$ cat src/rtl/global_types.sv
`default_nettype none
// ============================================================================
//  Module      : global_types (package)
//  Description : Types and constants shared by the fetch buffer and its FIFO.
//  Revision    : 1.0 - initial release
// ============================================================================
package global_types;

    typedef logic [31:0] logic32;

    // One queued fetch result: the instruction word and the address after it
    typedef struct packed {
        logic32 instruction;
        logic32 pc_plus4;
    } fetch_entry_t;

    // Default first fetch address after reset
    localparam logic32 DEFAULT_RESET_PC = 32'h0000_0000;

endpackage
`default_nettype wire

$ cat src/rtl/fetch_fifo.sv
`default_nettype none
// ============================================================================
//  Module      : fetch_fifo
//  Description : Synchronous FIFO of fetch entries with push, pop, flush,
//                entry count and head read without pop. Flush wins over push
//                and pop. The caller guarantees no push while full.
//  Revision    : 1.0 - initial release
// ============================================================================
module fetch_fifo
    import global_types::*;
#(
    parameter int DEPTH = 4
) (
    input  logic                   clk_i,
    input  logic                   reset_ni,
    input  logic                   flush_i,
    input  logic                   push_i,
    input  fetch_entry_t           data_i,
    input  logic                   pop_i,
    output fetch_entry_t           head_o,
    output logic [$clog2(DEPTH):0] count_o
);

    localparam int AW = $clog2(DEPTH);
    localparam int CW = AW + 1;

    fetch_entry_t    mem_q [DEPTH];
    logic [AW-1:0]   rd_ptr_q, rd_ptr_d;
    logic [AW-1:0]   wr_ptr_q, wr_ptr_d;
    logic [CW-1:0]   count_q,  count_d;
    logic            w_push, w_pop;

    assign w_push = push_i && !flush_i;
    assign w_pop  = pop_i && !flush_i && (count_q != '0);

    // Pointer and count update; pointers wrap naturally (DEPTH is a power of two)
    always_comb begin
        rd_ptr_d = rd_ptr_q;
        wr_ptr_d = wr_ptr_q;
        count_d  = count_q;
        if (flush_i) begin
            rd_ptr_d = '0;
            wr_ptr_d = '0;
            count_d  = '0;
        end else begin
            if (w_push) wr_ptr_d = wr_ptr_q + AW'(1);
            if (w_pop)  rd_ptr_d = rd_ptr_q + AW'(1);
            count_d = count_q + CW'(w_push) - CW'(w_pop);
        end
    end

    // Control state register
    always_ff @(posedge clk_i) begin
        if (!reset_ni) begin
            rd_ptr_q <= '0;
            wr_ptr_q <= '0;
            count_q  <= '0;
        end else begin
            rd_ptr_q <= rd_ptr_d;
            wr_ptr_q <= wr_ptr_d;
            count_q  <= count_d;
        end
    end

    // Storage write; contents need no reset since count gates visibility
    always_ff @(posedge clk_i) begin
        if (reset_ni && w_push) mem_q[wr_ptr_q] <= data_i;
    end

    assign head_o  = mem_q[rd_ptr_q];
    assign count_o = count_q;

endmodule
`default_nettype wire

$ cat src/rtl/fetch_buffer.sv
`default_nettype none
// ============================================================================
//  Module      : fetch_buffer
//  Description : Instruction prefetch stage. Issues sequential fetches under a
//                credit limit, queues in-order memory responses and presents
//                them to decode with a valid/ready handshake. Redirects flush
//                the queue and drop responses still in flight.
//                Optional macro FETCH_BUF_BYPASS_EN: a response arriving into
//                an empty queue is presented to decode in the same cycle.
//  Revision    : 1.0 - initial release
// ============================================================================
module fetch_buffer
    import global_types::*;
#(
    parameter int          DEPTH    = 4,
    parameter logic [31:0] RESET_PC = DEFAULT_RESET_PC
) (
    input  logic                   clk,
    input  logic                   reset_n,
    output logic                   imem_req,
    output logic [31:0]            imem_addr,
    input  logic                   imem_valid,
    input  logic [31:0]            imem_rdata,
    input  logic                   redirect,
    input  logic [31:0]            redirect_pc,
    input  logic                   d_ready,
    output logic                   f_valid,
    output logic [31:0]            f_instruction,
    output logic [31:0]            f_pc_plus4,
    output logic [$clog2(DEPTH):0] occupancy
);

    localparam int            CW           = $clog2(DEPTH) + 1;
    localparam logic [CW:0]   c_credit_max = (CW + 1)'(DEPTH);

    logic [31:0]    pc_q, pc_d;
    logic [31:0]    resp_pc_q, resp_pc_d;
    logic [CW-1:0]  inflight_q, inflight_d;
    logic [CW-1:0]  discard_q, discard_d;

    fetch_entry_t   w_head, w_resp_entry, w_front;
    logic [CW-1:0]  w_count;
    logic [CW:0]    w_credit_sum;
    logic           w_issue, w_resp, w_drop, w_keep;
    logic           w_push, w_pop, w_fifo_nonempty;

    // Credit uses registered state only, so a pop this cycle frees nothing yet
    assign w_credit_sum    = {1'b0, w_count} + {1'b0, inflight_q};
    assign w_issue         = reset_n && !redirect && (w_credit_sum < c_credit_max);

    // A response with nothing outstanding is a protocol error and is ignored
    assign w_resp          = reset_n && imem_valid && (inflight_q != '0);
    assign w_drop          = w_resp && (redirect || (discard_q != '0));
    assign w_keep          = w_resp && !w_drop;
    assign w_fifo_nonempty = (w_count != '0);
    assign w_resp_entry    = '{instruction: imem_rdata, pc_plus4: resp_pc_q + 32'd4};
    assign w_pop           = reset_n && !redirect && w_fifo_nonempty && d_ready;

`ifdef FETCH_BUF_BYPASS_EN
    logic w_bypass;
    // A kept response into an empty queue goes straight to decode; stored only if not taken
    assign w_bypass = w_keep && !w_fifo_nonempty;
    assign w_push   = w_keep && !(w_bypass && d_ready);
    assign f_valid  = reset_n && !redirect && (w_fifo_nonempty || w_bypass);
    assign w_front  = w_fifo_nonempty ? w_head : w_resp_entry;
`else
    assign w_push   = w_keep;
    assign f_valid  = reset_n && !redirect && w_fifo_nonempty;
    assign w_front  = w_head;
`endif

    fetch_fifo #(
        .DEPTH (DEPTH)
    ) u_fifo (
        .clk_i    (clk),
        .reset_ni (reset_n),
        .flush_i  (redirect),
        .push_i   (w_push),
        .data_i   (w_resp_entry),
        .pop_i    (w_pop),
        .head_o   (w_head),
        .count_o  (w_count)
    );

    assign imem_req      = w_issue;
    assign imem_addr     = reset_n ? pc_q : RESET_PC;
    assign f_instruction = reset_n ? w_front.instruction : '0;
    assign f_pc_plus4    = reset_n ? w_front.pc_plus4 : '0;
    assign occupancy     = reset_n ? w_count : '0;

    // Next-state for PCs, outstanding-request count and discard count
    always_comb begin
        pc_d       = pc_q;
        resp_pc_d  = resp_pc_q;
        inflight_d = inflight_q + CW'(w_issue) - CW'(w_resp);
        discard_d  = discard_q;
        if (redirect) begin
            // Everything outstanding except a response landing now is stale
            pc_d      = redirect_pc;
            resp_pc_d = redirect_pc;
            discard_d = inflight_q - CW'(w_resp);
        end else begin
            if (w_issue) pc_d = pc_q + 32'd4;
            if (w_keep)  resp_pc_d = resp_pc_q + 32'd4;
            if (w_resp && (discard_q != '0)) discard_d = discard_q - CW'(1);
        end
    end

    // State register with synchronous active-low reset
    always_ff @(posedge clk) begin
        if (!reset_n) begin
            pc_q       <= RESET_PC;
            resp_pc_q  <= RESET_PC;
            inflight_q <= '0;
            discard_q  <= '0;
        end else begin
            pc_q       <= pc_d;
            resp_pc_q  <= resp_pc_d;
            inflight_q <= inflight_d;
            discard_q  <= discard_d;
        end
    end

    a_no_orphan_resp: assert property (@(posedge clk) disable iff (!reset_n)
        !(imem_valid && (inflight_q == '0)));
    a_credit_cap: assert property (@(posedge clk) disable iff (!reset_n)
        w_credit_sum <= c_credit_max);
    a_discard_cap: assert property (@(posedge clk) disable iff (!reset_n)
        discard_q <= inflight_q);

endmodule
`default_nettype wire

$ cat config.mk
export PLATFORM = ihp-sg13g2
export DESIGN_NAME = fetch_buffer
export DESIGN_NICKNAME = d
export VERILOG_FILES = /design/src/rtl/global_types.sv /design/src/rtl/fetch_fifo.sv /design/src/rtl/fetch_buffer.sv
export SDC_FILE = /design/constraint.sdc
export NUM_CORES = 1
export LEC_CHECK = 0
export BUFFER_PORTS_ARGS = -buffer_cell sg13g2_buf_2
export CAP_MARGIN = 20
export CELL_PAD_IN_SITES_DETAIL_PLACEMENT = 1
export CELL_PAD_IN_SITES_GLOBAL_PLACEMENT = 1
export CORE_MARGIN = 30
export CORE_UTILIZATION = 50
export DETAILED_ROUTE_END_ITERATION = 10
export PLACE_DENSITY = 0.9
export SLEW_MARGIN = 20
export SYNTH_ARGS = -nofsm -noshare
export SYNTH_HDL_FRONTEND = slang
export SYNTH_SLANG_ARGS = --single-unit
$ cat constraint.sdc
create_clock -name clk -period 2.1 [get_ports clk]
set_clock_uncertainty 0.05 [all_clocks]
set_input_delay 0.525 -clock clk [delete_from_list [all_inputs] [get_ports clk]]
set_output_delay 0.525 -clock clk [all_outputs]
set_load 0.05 [all_outputs]
==> impl_metrics.json, run 1 <==
{
  "synth_xor_area_frac": 0.0408,
  "cts_buffer_depth": 3,
  "h-tree-depth": 3,
  "drv_fanout": 0,
  "die_w_um": 307,
  "utilization": 0.608,
  "drive_above_1_share": 0.145,
  "tritoncts": "done",
  "clock_sinks": 333,
  "synth_cell_type_count": 35,
  "muxShareOfSynthArea": 0.163,
  "area_growth_pct": 20.4,
  "antenna_found_initial": 0,
  "initial_core_util": 0.505,
  "p_total_w": 0.0169,
  "hold_buffers": 0,
  "crit_fanout": 8,
  "rsz0062_at_grt": "no",
  "ant_nets": 0,
  "synth_compound_area_frac": 0.0728,
  "yosys.area.top_type_share": 0.533,
  "worst_slew_pin_slew_ns": 0.445,
  "firstDrtPassIters": 5,
  "ys.flop_type": "dfrbpq_1",
  "drt-total-wl_mm": 67.0,
  "synthTopCellsByArea": "dfrbpq_1 (53%), mux2_1 (8.3%), mux4_1 (8.0%)",
  "clkSlewWorstSetupHoldPaths_ns": 0.03,
  "grt_pass1_wl_mm": 101,
  "die_area_sq_um": 94500,
  "slew_headroom": 0.822,
  "clock-root-buffer": "buf_8",
  "timing_max_transition_violations_final": 0,
  "dp.cells": 1996,
  "ys_top_cells_by_count": "dfrbpq_1 (333), mux2_1 (140), a21oi_1 (127), o21ai_1 (99), and2_1 (95)",
  "grt_usage": 0.0915,
  "place_congestion": 0.535,
  "critical_path_required_ns": 1.52,
  "drcViolationCount": 0,
  "n_antenna_cell": 0,
  "power_density_nw_per_um2": 458,
  "clk_latency_ns": 0.32,
  "post-route-min-period_ns": 1.98,
  "yosysTopAreaCell": "dfrbpq_1",
  "fin_crit_sh": 0.944,
  "fin_cells": 2054,
  "hp-class": "flop to flop",
  "grt_pass1_vias": 13400,
  "leakagePower_nw": 1510,
  "critPathArrivalTime_ns": 1.41,
  "drt_iter0_drc": 639,
  "synth_area_sq_um": 30600,
  "synth_cells": 1451,
  "vias": 12400,
  "boundaryPins": 170,
  "avgSynthCellArea_sq_um": 21.1,
  "synth_comb_area_leader": "multiplexers",
  "hold_violations": 0,
  "cts_inserted_buffers": 51,
  "fp.dieH_um": 307,
  "taps": 0,
  "crit_type": "primary input to primary output",
  "status": "complete, no violations",
  "grt_max_degree": 9,
  "portBuffers": 169,
  "max-vdd-ir-drop_uv": 10800,
  "fmax_mhz": 505,
  "routed_via_density": 6.04,
  "fin_setup_tns_ns": 0,
  "fin_nets": 2118,
  "row_count": 65,
  "cts_setup_buffers": 0,
  "core_region_area_sq_um": 60600,
  "grt_overflow": 0,
  "yosys.area_share.simple": 0.128,
  "wl_per_cell_um": 32.6,
  "cap_violations": 0,
  "synth_most_common_cell": "dfrbpq_1",
  "cp-start-kind": "primary input",
  "finalSetupViolations": 0,
  "ys_seq_elements": 333,
  "synth_warnings": 1,
  "place_hpwl_mm": 51.3,
  "ys_seq_area_frac": 0.533,
  "cp-end-kind": "primary output"
}
[registers in the layout, summed over array words and instances (netlist names), named ones only]
name	flops
discard_q	3
inflight_q	3
pc_q	31
resp_pc_q	31
u_fifo.count_o	3
u_fifo.mem_q	256
u_fifo.rd_ptr_q	2
u_fifo.wr_ptr_q	2
[cells by family (layout without fill, tap and decap cells)]
| logic type | after synthesis | count (layout) |
|---|---|---|
| compound gates | 240 | 240 |
| xor+xnor | 86 | 86 |
| buf+inv | 160 | 431 |
| flops | 333 | 333 |
| mux | 204 | 204 |
| other cells | 1 | 333 |
| simple gates | 427 | 427 |
[layer usage]
| metal | vias up | wire length, um | GRT usage | share of wire |
|---|---|---|---|---|
| Metal4 | 0 | 1090 | 0.0000905 | 0.016 |
| Metal3 | 175 | 28600 | 0.139 | 0.43 |
| Metal2 | 5925 | 37300 | 0.237 | 0.56 |
| Metal5 | - | 0 | 0 | 0 |
| Metal1 | 6297 | - | - | - |
[final timing paths]
check / from / endpoint / slack [ns] / cells after the start
worst min register to register: u_fifo.mem_q[3][11]$_DFFE_PP_ / u_fifo.mem_q[3][11]$_DFFE_PP_ / 0.23 / 2
worst max register to register: resp_pc_q[5]$_SDFFE_PN0P_ / u_fifo.mem_q[0][31]$_DFFE_PP_ / 0.26 / 7
worst max-delay path: reset_n / f_instruction[8] / 0.12 / 6
worst min-delay path: u_fifo.mem_q[3][11]$_DFFE_PP_ / u_fifo.mem_q[3][11]$_DFFE_PP_ / 0.23 / 2
[timing repair]
action	CTS	global route
endpoints found under the setup margin	47	1
resized for setup	2	1
pin swaps	0	0
hold endpoints to repair	0	0
[layout by cell type, fill, tap and decap left out, types with 24 or more instances in the layout]
cell,netlist,final
mux4_1,64,64
buf_1,46,129
nand2_1,90,90
buf_16,3,48
dfrbpq_1,333,331
nor2_1,94,94
and2_1,95,95
buf_2,36,198
buf_8,27,25
mux2_1,140,140
xnor2_1,63,63
a21oi_1,127,127
nor3_1,25,25
tiehi,1,333
o21ai_1,99,99
nand3_1,24,24
[worst max-delay path: stages]
cell	delay, ns
buf_2	0.12
buf_4	0.15
buf_1	0.17
buf_1	0.18
and2_1	0.12
buf_2	0.15
[per-stage QoR]
stage               hold slack, ns  area (sq um)  worst slack, ns
finish                       0.234         36800            0.118
detailed placement           0.228         34400           0.0327
global route                 0.249         36800           0.0131
floorplan                    0.212         33000            0.256
CTS                          0.235         36800           0.0710
global placement             0.221         34400            0.130
[where the power goes]
| group | internal, W | switching (W) |
|---|---|---|
| logic | 0.000779 | 0.00104 |
| registers | 0.00923 | 0.000231 |
| clock network | 0.00365 | 0.00193 |
[area by class of cell]
type | instances | area (sq um)
Inverter | 24 | 132
Multi-Input combinational cell | 957 | 12400
Tie cell | 333 | 2420
Sequential cell | 333 | 16300
Fill cell | 3724 | 23800
Clock buffer | 58 | 2410
Timing Repair Buffer | 349 | 3190
Power figures use the tool's default switching activity.
==> run 2, diff against run 1 <==
CORE_MARGIN = 25   (was 30)
GPL_TIMING_DRIVEN = 0   (was unset)
TNS_END_PERCENT = 100   (was unset)
==> run 2 against run 1 <==
- global-route usage rose by 1.9 points
- register-to-register slack got worse by 0.11 ns
- first-iteration DRC count increased by 27%
- core utilization up 2.3 points
- routed wire length increased by 15%
- power rose by 0.66%
- sequential power hardly changed
- highest routed layer is now Metal5
- clock power grew 0.7%
==> impl_metrics.json, run 2 (synthesized netlist as in run 1, its figures left out) <==
{
  "drcViolationCount": 0,
  "clk_latency_ns": 0.34,
  "slew_headroom": 0.871,
  "fp.dieH_um": 297,
  "routed.top_layer": "Metal5",
  "wl_metal2_mm": 42.9,
  "boundaryPins": 170,
  "fmax_mhz": 488,
  "initial_core_util": 0.505,
  "place_hpwl_mm": 56.1,
  "grt_pass1_vias": 13900,
  "clock_sinks": 333,
  "cap_violations": 0,
  "die_area_sq_um": 88400,
  "hold_buffers": 0,
  "fin_nets": 2180,
  "layout_common_cells": "tiehi (333), dfrbpq_1 (331), buf_2 (224)",
  "leakagePower_nw": 1450,
  "largest_reg_flops": 256,
  "post-route-min-period_ns": 2.05,
  "hold_violations": 0,
  "n_antenna_cell": 0,
  "wl_metal3_mm": 30.8,
  "finalSetupViolations": 0,
  "critPathArrivalTime_ns": 1.48,
  "power_density_nw_per_um2": 444,
  "clkSlewWorstSetupHoldPaths_ns": 0.03,
  "utilization": 0.630,
  "portBuffers": 167,
  "crit_fanout": 8,
  "crit_type": "primary input to primary output",
  "wl_per_cell_um": 36.3,
  "rsz0062_at_grt": "no",
  "grt_usage": 0.110,
  "core_region_area_sq_um": 60600,
  "top_regs": "u_fifo.mem_q (256), pc_q (31), resp_pc_q (31)",
  "grt_pass1_wl_mm": 112,
  "h-tree-depth": 3,
  "timing_max_transition_violations_final": 0,
  "tritoncts": "done",
  "worst_slew_pin_slew_ns": 0.323,
  "crit_chain": "buf_8 > buf_4 > buf_8 > buf_8 > buf_1 > buf_4 > and2_1 > buf_4",
  "hp-class": "flop to flop",
  "slowest_delay_ns": 0.16,
  "critical_path_required_ns": 1.52,
  "area_growth_pct": 24.9,
  "antenna_found_initial": 0,
  "dp.cells": 2049,
  "fin_cells": 2116,
  "vias": 13200,
  "row_count": 65,
  "slowest_stage": "buf_4",
  "drt-total-wl_mm": 76.9,
  "drt_iter0_drc": 811,
  "max-vdd-ir-drop_uv": 8200,
  "metal4_length_mm": 3.21,
  "die_w_um": 297,
  "status": "complete, no violations",
  "taps": 0,
  "drive_above_1_share": 0.188,
  "clock-root-buffer": "buf_8",
  "grt_max_degree": 9,
  "routed_via_density": 6.25,
  "place_congestion": 0.531,
  "cts_inserted_buffers": 51,
  "cp-end-kind": "primary output",
  "cts_buffer_depth": 3,
  "fin_crit_sh": 0.976,
  "top_register": "u_fifo.mem_q",
  "firstDrtPassIters": 5,
  "ant_nets": 0,
  "grt_overflow": 0,
  "drv_fanout": 0,
  "mostFrequentLayoutCell": "tiehi",
  "cp-start-kind": "primary input"
}
run 2: cell count changes in the layout (fill, tap and decap cells not counted), sizes merged:
cell and delta:
buf +62
run 2: final timing paths:
path | slack, ns | startpoint | end | cells after the start
worst max-delay path | 0.05 | reset_n | f_pc_plus4[12] | 8
worst min-delay path | 0.24 | u_fifo.mem_q[3][16]$_DFFE_PP_ | u_fifo.mem_q[3][16]$_DFFE_PP_ | 2
worst max register to register | 0.15 | resp_pc_q[2]$_SDFFE_PN0P_ | u_fifo.mem_q[0][31]$_DFFE_PP_ | 13
worst min register to register | 0.24 | u_fifo.mem_q[3][16]$_DFFE_PP_ | u_fifo.mem_q[3][16]$_DFFE_PP_ | 2
run 2: cell type report:
cell class / count / area, sq um
tie cells: 333 / 2420
repair buffers: 277 / 2740
fillers: 3617 / 22400
flip-flops and latches: 333 / 16300
plain buffers: 134 / 1810
clock buffers: 58 / 2410
inverters: 24 / 132
multi-input cells: 957 / 12400
run 2: timing repair:
item | CTS | global route
pin swaps | 4 | 0
setup endpoints to repair | 245 | 170
setup buffers | 5 | 6
resized for setup | 90 | 26
run 2: critical path: cells and delay by family:
kind | cells | cell delay (ns)
buf+inv | 7 | 0.81
simple gates | 1 | 0.13
run 2: per-stage QoR:
step / total power, W / hold WS [ns] / instance area, sq um / setup TNS (ns) / setup WS (ns)
after floorplan: 0.0107 / 0.212 / 33000 / 0 / 0.256
after global placement: 0.0112 / 0.221 / 34500 / -8.15 / -0.293
after detailed placement: 0.0113 / 0.227 / 35200 / -146.87 / -0.903
after CTS: 0.0169 / 0.234 / 38000 / 0 / 0.00490
after global routing: 0.0174 / 0.250 / 38200 / 0 / 0.00395
final: 0.0170 / 0.236 / 38200 / 0 / 0.0496
run 2: power by group:
group	switching, W	total [W]	internal (W)
Clock	0.00197	0.00562	0.00365
Sequential	0.000210	0.00944	0.00923
Combinational	0.00109	0.00192	0.000825
run 2: per-layer routing:
layer / track usage / up-vias
Metal5: 0 / -
Metal4: 0.00415 / 2
Metal3: 0.157 / 388
Metal2: 0.295 / 6384
Metal1: - / 6441
==> run 3, diff against run 2 <==
CORE_UTILIZATION = 45   (was 50)
PLACE_DENSITY = 0.85   (was 0.9)
clock period = 1.85 ns   (was 2.1 ns; I/O delays follow)
==> run 3 against run 2 <==
- die area is 9.2% higher
- global-route usage fell by 1.4 points
- routed wire length decreased by 3.5%
- worst setup slack worse by 0.021 ns
- non-clock buffer count increased by 7
- power grew 15%
==> impl_metrics.json, run 3 (synthesized netlist as in run 1, its figures left out) <==
{
  "status": "complete, no violations",
  "power_density_nw_per_um2": 492,
  "layout_common_cells": "tiehi (333), dfrbpq_1 (330), buf_2 (161)",
  "grt.busiest_layer": "Metal2",
  "clk_latency_ns": 0.33,
  "clock-root-buffer": "buf_8",
  "fin_cells": 2123,
  "cap_violations": 0,
  "critical_path_required_ns": 1.99,
  "critPathArrivalTime_ns": 1.96,
  "taps": 0,
  "grt_pass1_vias": 13800,
  "tritoncts": "done",
  "cp-end-kind": "flop",
  "fp.dieH_um": 311,
  "drcViolationCount": 0,
  "drv_fanout": 0,
  "cp-start-kind": "primary input",
  "n_antenna_cell": 0,
  "grt_pass1_wl_mm": 108,
  "routed_via_density": 6.14,
  "crit_type": "primary input to flop",
  "fmax_mhz": 549,
  "leakagePower_nw": 1810,
  "place_hpwl_mm": 55.4,
  "boundaryPins": 170,
  "fin_nets": 2187,
  "grt_max_degree": 11,
  "finalSetupViolations": 0,
  "clkSlewWorstSetupHoldPaths_ns": 0.03,
  "core_region_area_sq_um": 66900,
  "mostFrequentLayoutCell": "tiehi",
  "timing_max_transition_violations_final": 0,
  "ant_nets": 0,
  "grt_usage": 0.0967,
  "fin_crit_sh": 0.984,
  "worst_slew_pin_slew_ns": 0.319,
  "rsz0062_at_grt": "yes",
  "hold_buffers": 0,
  "antenna_found_initial": 0,
  "cts_inserted_buffers": 51,
  "largest_reg_flops": 256,
  "firstDrtPassIters": 5,
  "grt_overflow": 0,
  "initial_core_util": 0.458,
  "vias": 13000,
  "post-route-min-period_ns": 1.82,
  "grt_use_metal3": 0.145,
  "top_regs": "u_fifo.mem_q (256), pc_q (31), resp_pc_q (31)",
  "place_congestion": 0.520,
  "drt-total-wl_mm": 74.2,
  "dp.cells": 2046,
  "top_register": "u_fifo.mem_q",
  "cts_buffer_depth": 3,
  "max-vdd-ir-drop_uv": 16400,
  "die_w_um": 311,
  "hold_violations": 0,
  "place_ws_ns": -1.03,
  "num-fill-cells": 3989,
  "portBuffers": 167,
  "clock_sinks": 333,
  "drive_above_1_share": 0.209,
  "use_metal2": 0.250,
  "die_area_sq_um": 96600,
  "crit_fanout": 8,
  "grt_use_metal4": 0.00305,
  "slew_headroom": 0.873,
  "wl_per_cell_um": 35.0,
  "hp-class": "flop to flop",
  "area_growth_pct": 29.3,
  "row_count": 68,
  "h-tree-depth": 3,
  "layout_setup_ws_ns": 0.0287,
  "drt_iter0_drc": 847
}
[run 3: changes by cell type in the layout (fill, tap and decap cells not counted), sizes merged]
cell | before | now
buf | 469 | 476
[run 3: critical path, stage by stage]
cell,delay (ns)
buf_8,0.05
buf_4,0.12
nand3b_1,0.09
buf_2,0.12
nor4_2,0.13
buf_4,0.12
buf_4,0.12
nand3_1,0.10
buf_2,0.15
buf_4,0.11
buf_1,0.19
nand2_1,0.11
o21ai_1,0.08
[run 3: area by class of cell]
| cell class | instances | area, sq um | share of cell area |
|---|---|---|---|
| Buffer | 134 | 1990 | 0.0504 |
| Sequential cell | 333 | 16300 | 0.413 |
| Tie cell | 333 | 2420 | 0.0611 |
| Clock buffer | 58 | 2410 | 0.0610 |
| Inverter | 24 | 136 | 0.00344 |
| Multi-Input combinational cell | 957 | 12400 | 0.314 |
| Timing Repair Buffer | 284 | 3860 | 0.0975 |
[run 3: layer usage]
| layer | part of all wire | wire length (um) |
|---|---|---|
| Metal5 | 0 | 0 |
| Metal4 | 0.029 | 2120 |
| Metal3 | 0.41 | 30500 |
| Metal2 | 0.56 | 41600 |
[run 3: where the power goes]
group / switching, W / internal [W]
Clock: 0.00220 / 0.00414
Combinational: 0.00126 / 0.00114
Sequential: 0.000226 / 0.0105
[run 3: repair_timing]
| action | CTS | global route |
|---|---|---|
| gates resized for setup | 237 | 78 |
| pin swaps | 6 | 13 |
| endpoints found under the setup margin | 346 | 230 |
| setup buffers | 7 | 11 |
[run 3: worst paths after layout]
| path | slack (ns) | end | cells past startpoint | startpoint |
|---|---|---|---|---|
| worst max-delay path | 0.03 | u_fifo.mem_q[3][20]$_DFFE_PP_ | 13 | reset_n |
| worst min-delay path | 0.23 | u_fifo.mem_q[2][30]$_DFFE_PP_ | 2 | u_fifo.mem_q[2][30]$_DFFE_PP_ |
| worst max register to register | 0.08 | u_fifo.mem_q[3][20]$_DFFE_PP_ | 12 | inflight_q[1]$_SDFF_PN0_ |
| worst min register to register | 0.23 | u_fifo.mem_q[2][30]$_DFFE_PP_ | 2 | u_fifo.mem_q[2][30]$_DFFE_PP_ |
[run 3: through the flow]
stage | hold WS (ns) | util | instance area (sq um) | total power [W] | setup TNS (ns)
5_1_grt | 0.250 | 0.592 | 39600 | 0.0199 | -0.332
2_1_floorplan | 0.212 | - | 33000 | 0.0122 | 0
3_3_place_gp | 0.221 | 0.516 | 34500 | 0.0128 | -19.43
6_report | 0.234 | 0.592 | 39600 | 0.0194 | 0
3_5_place_dp | 0.228 | 0.527 | 35200 | 0.0129 | -201.64
4_1_cts | 0.236 | 0.581 | 38900 | 0.0193 | -0.475
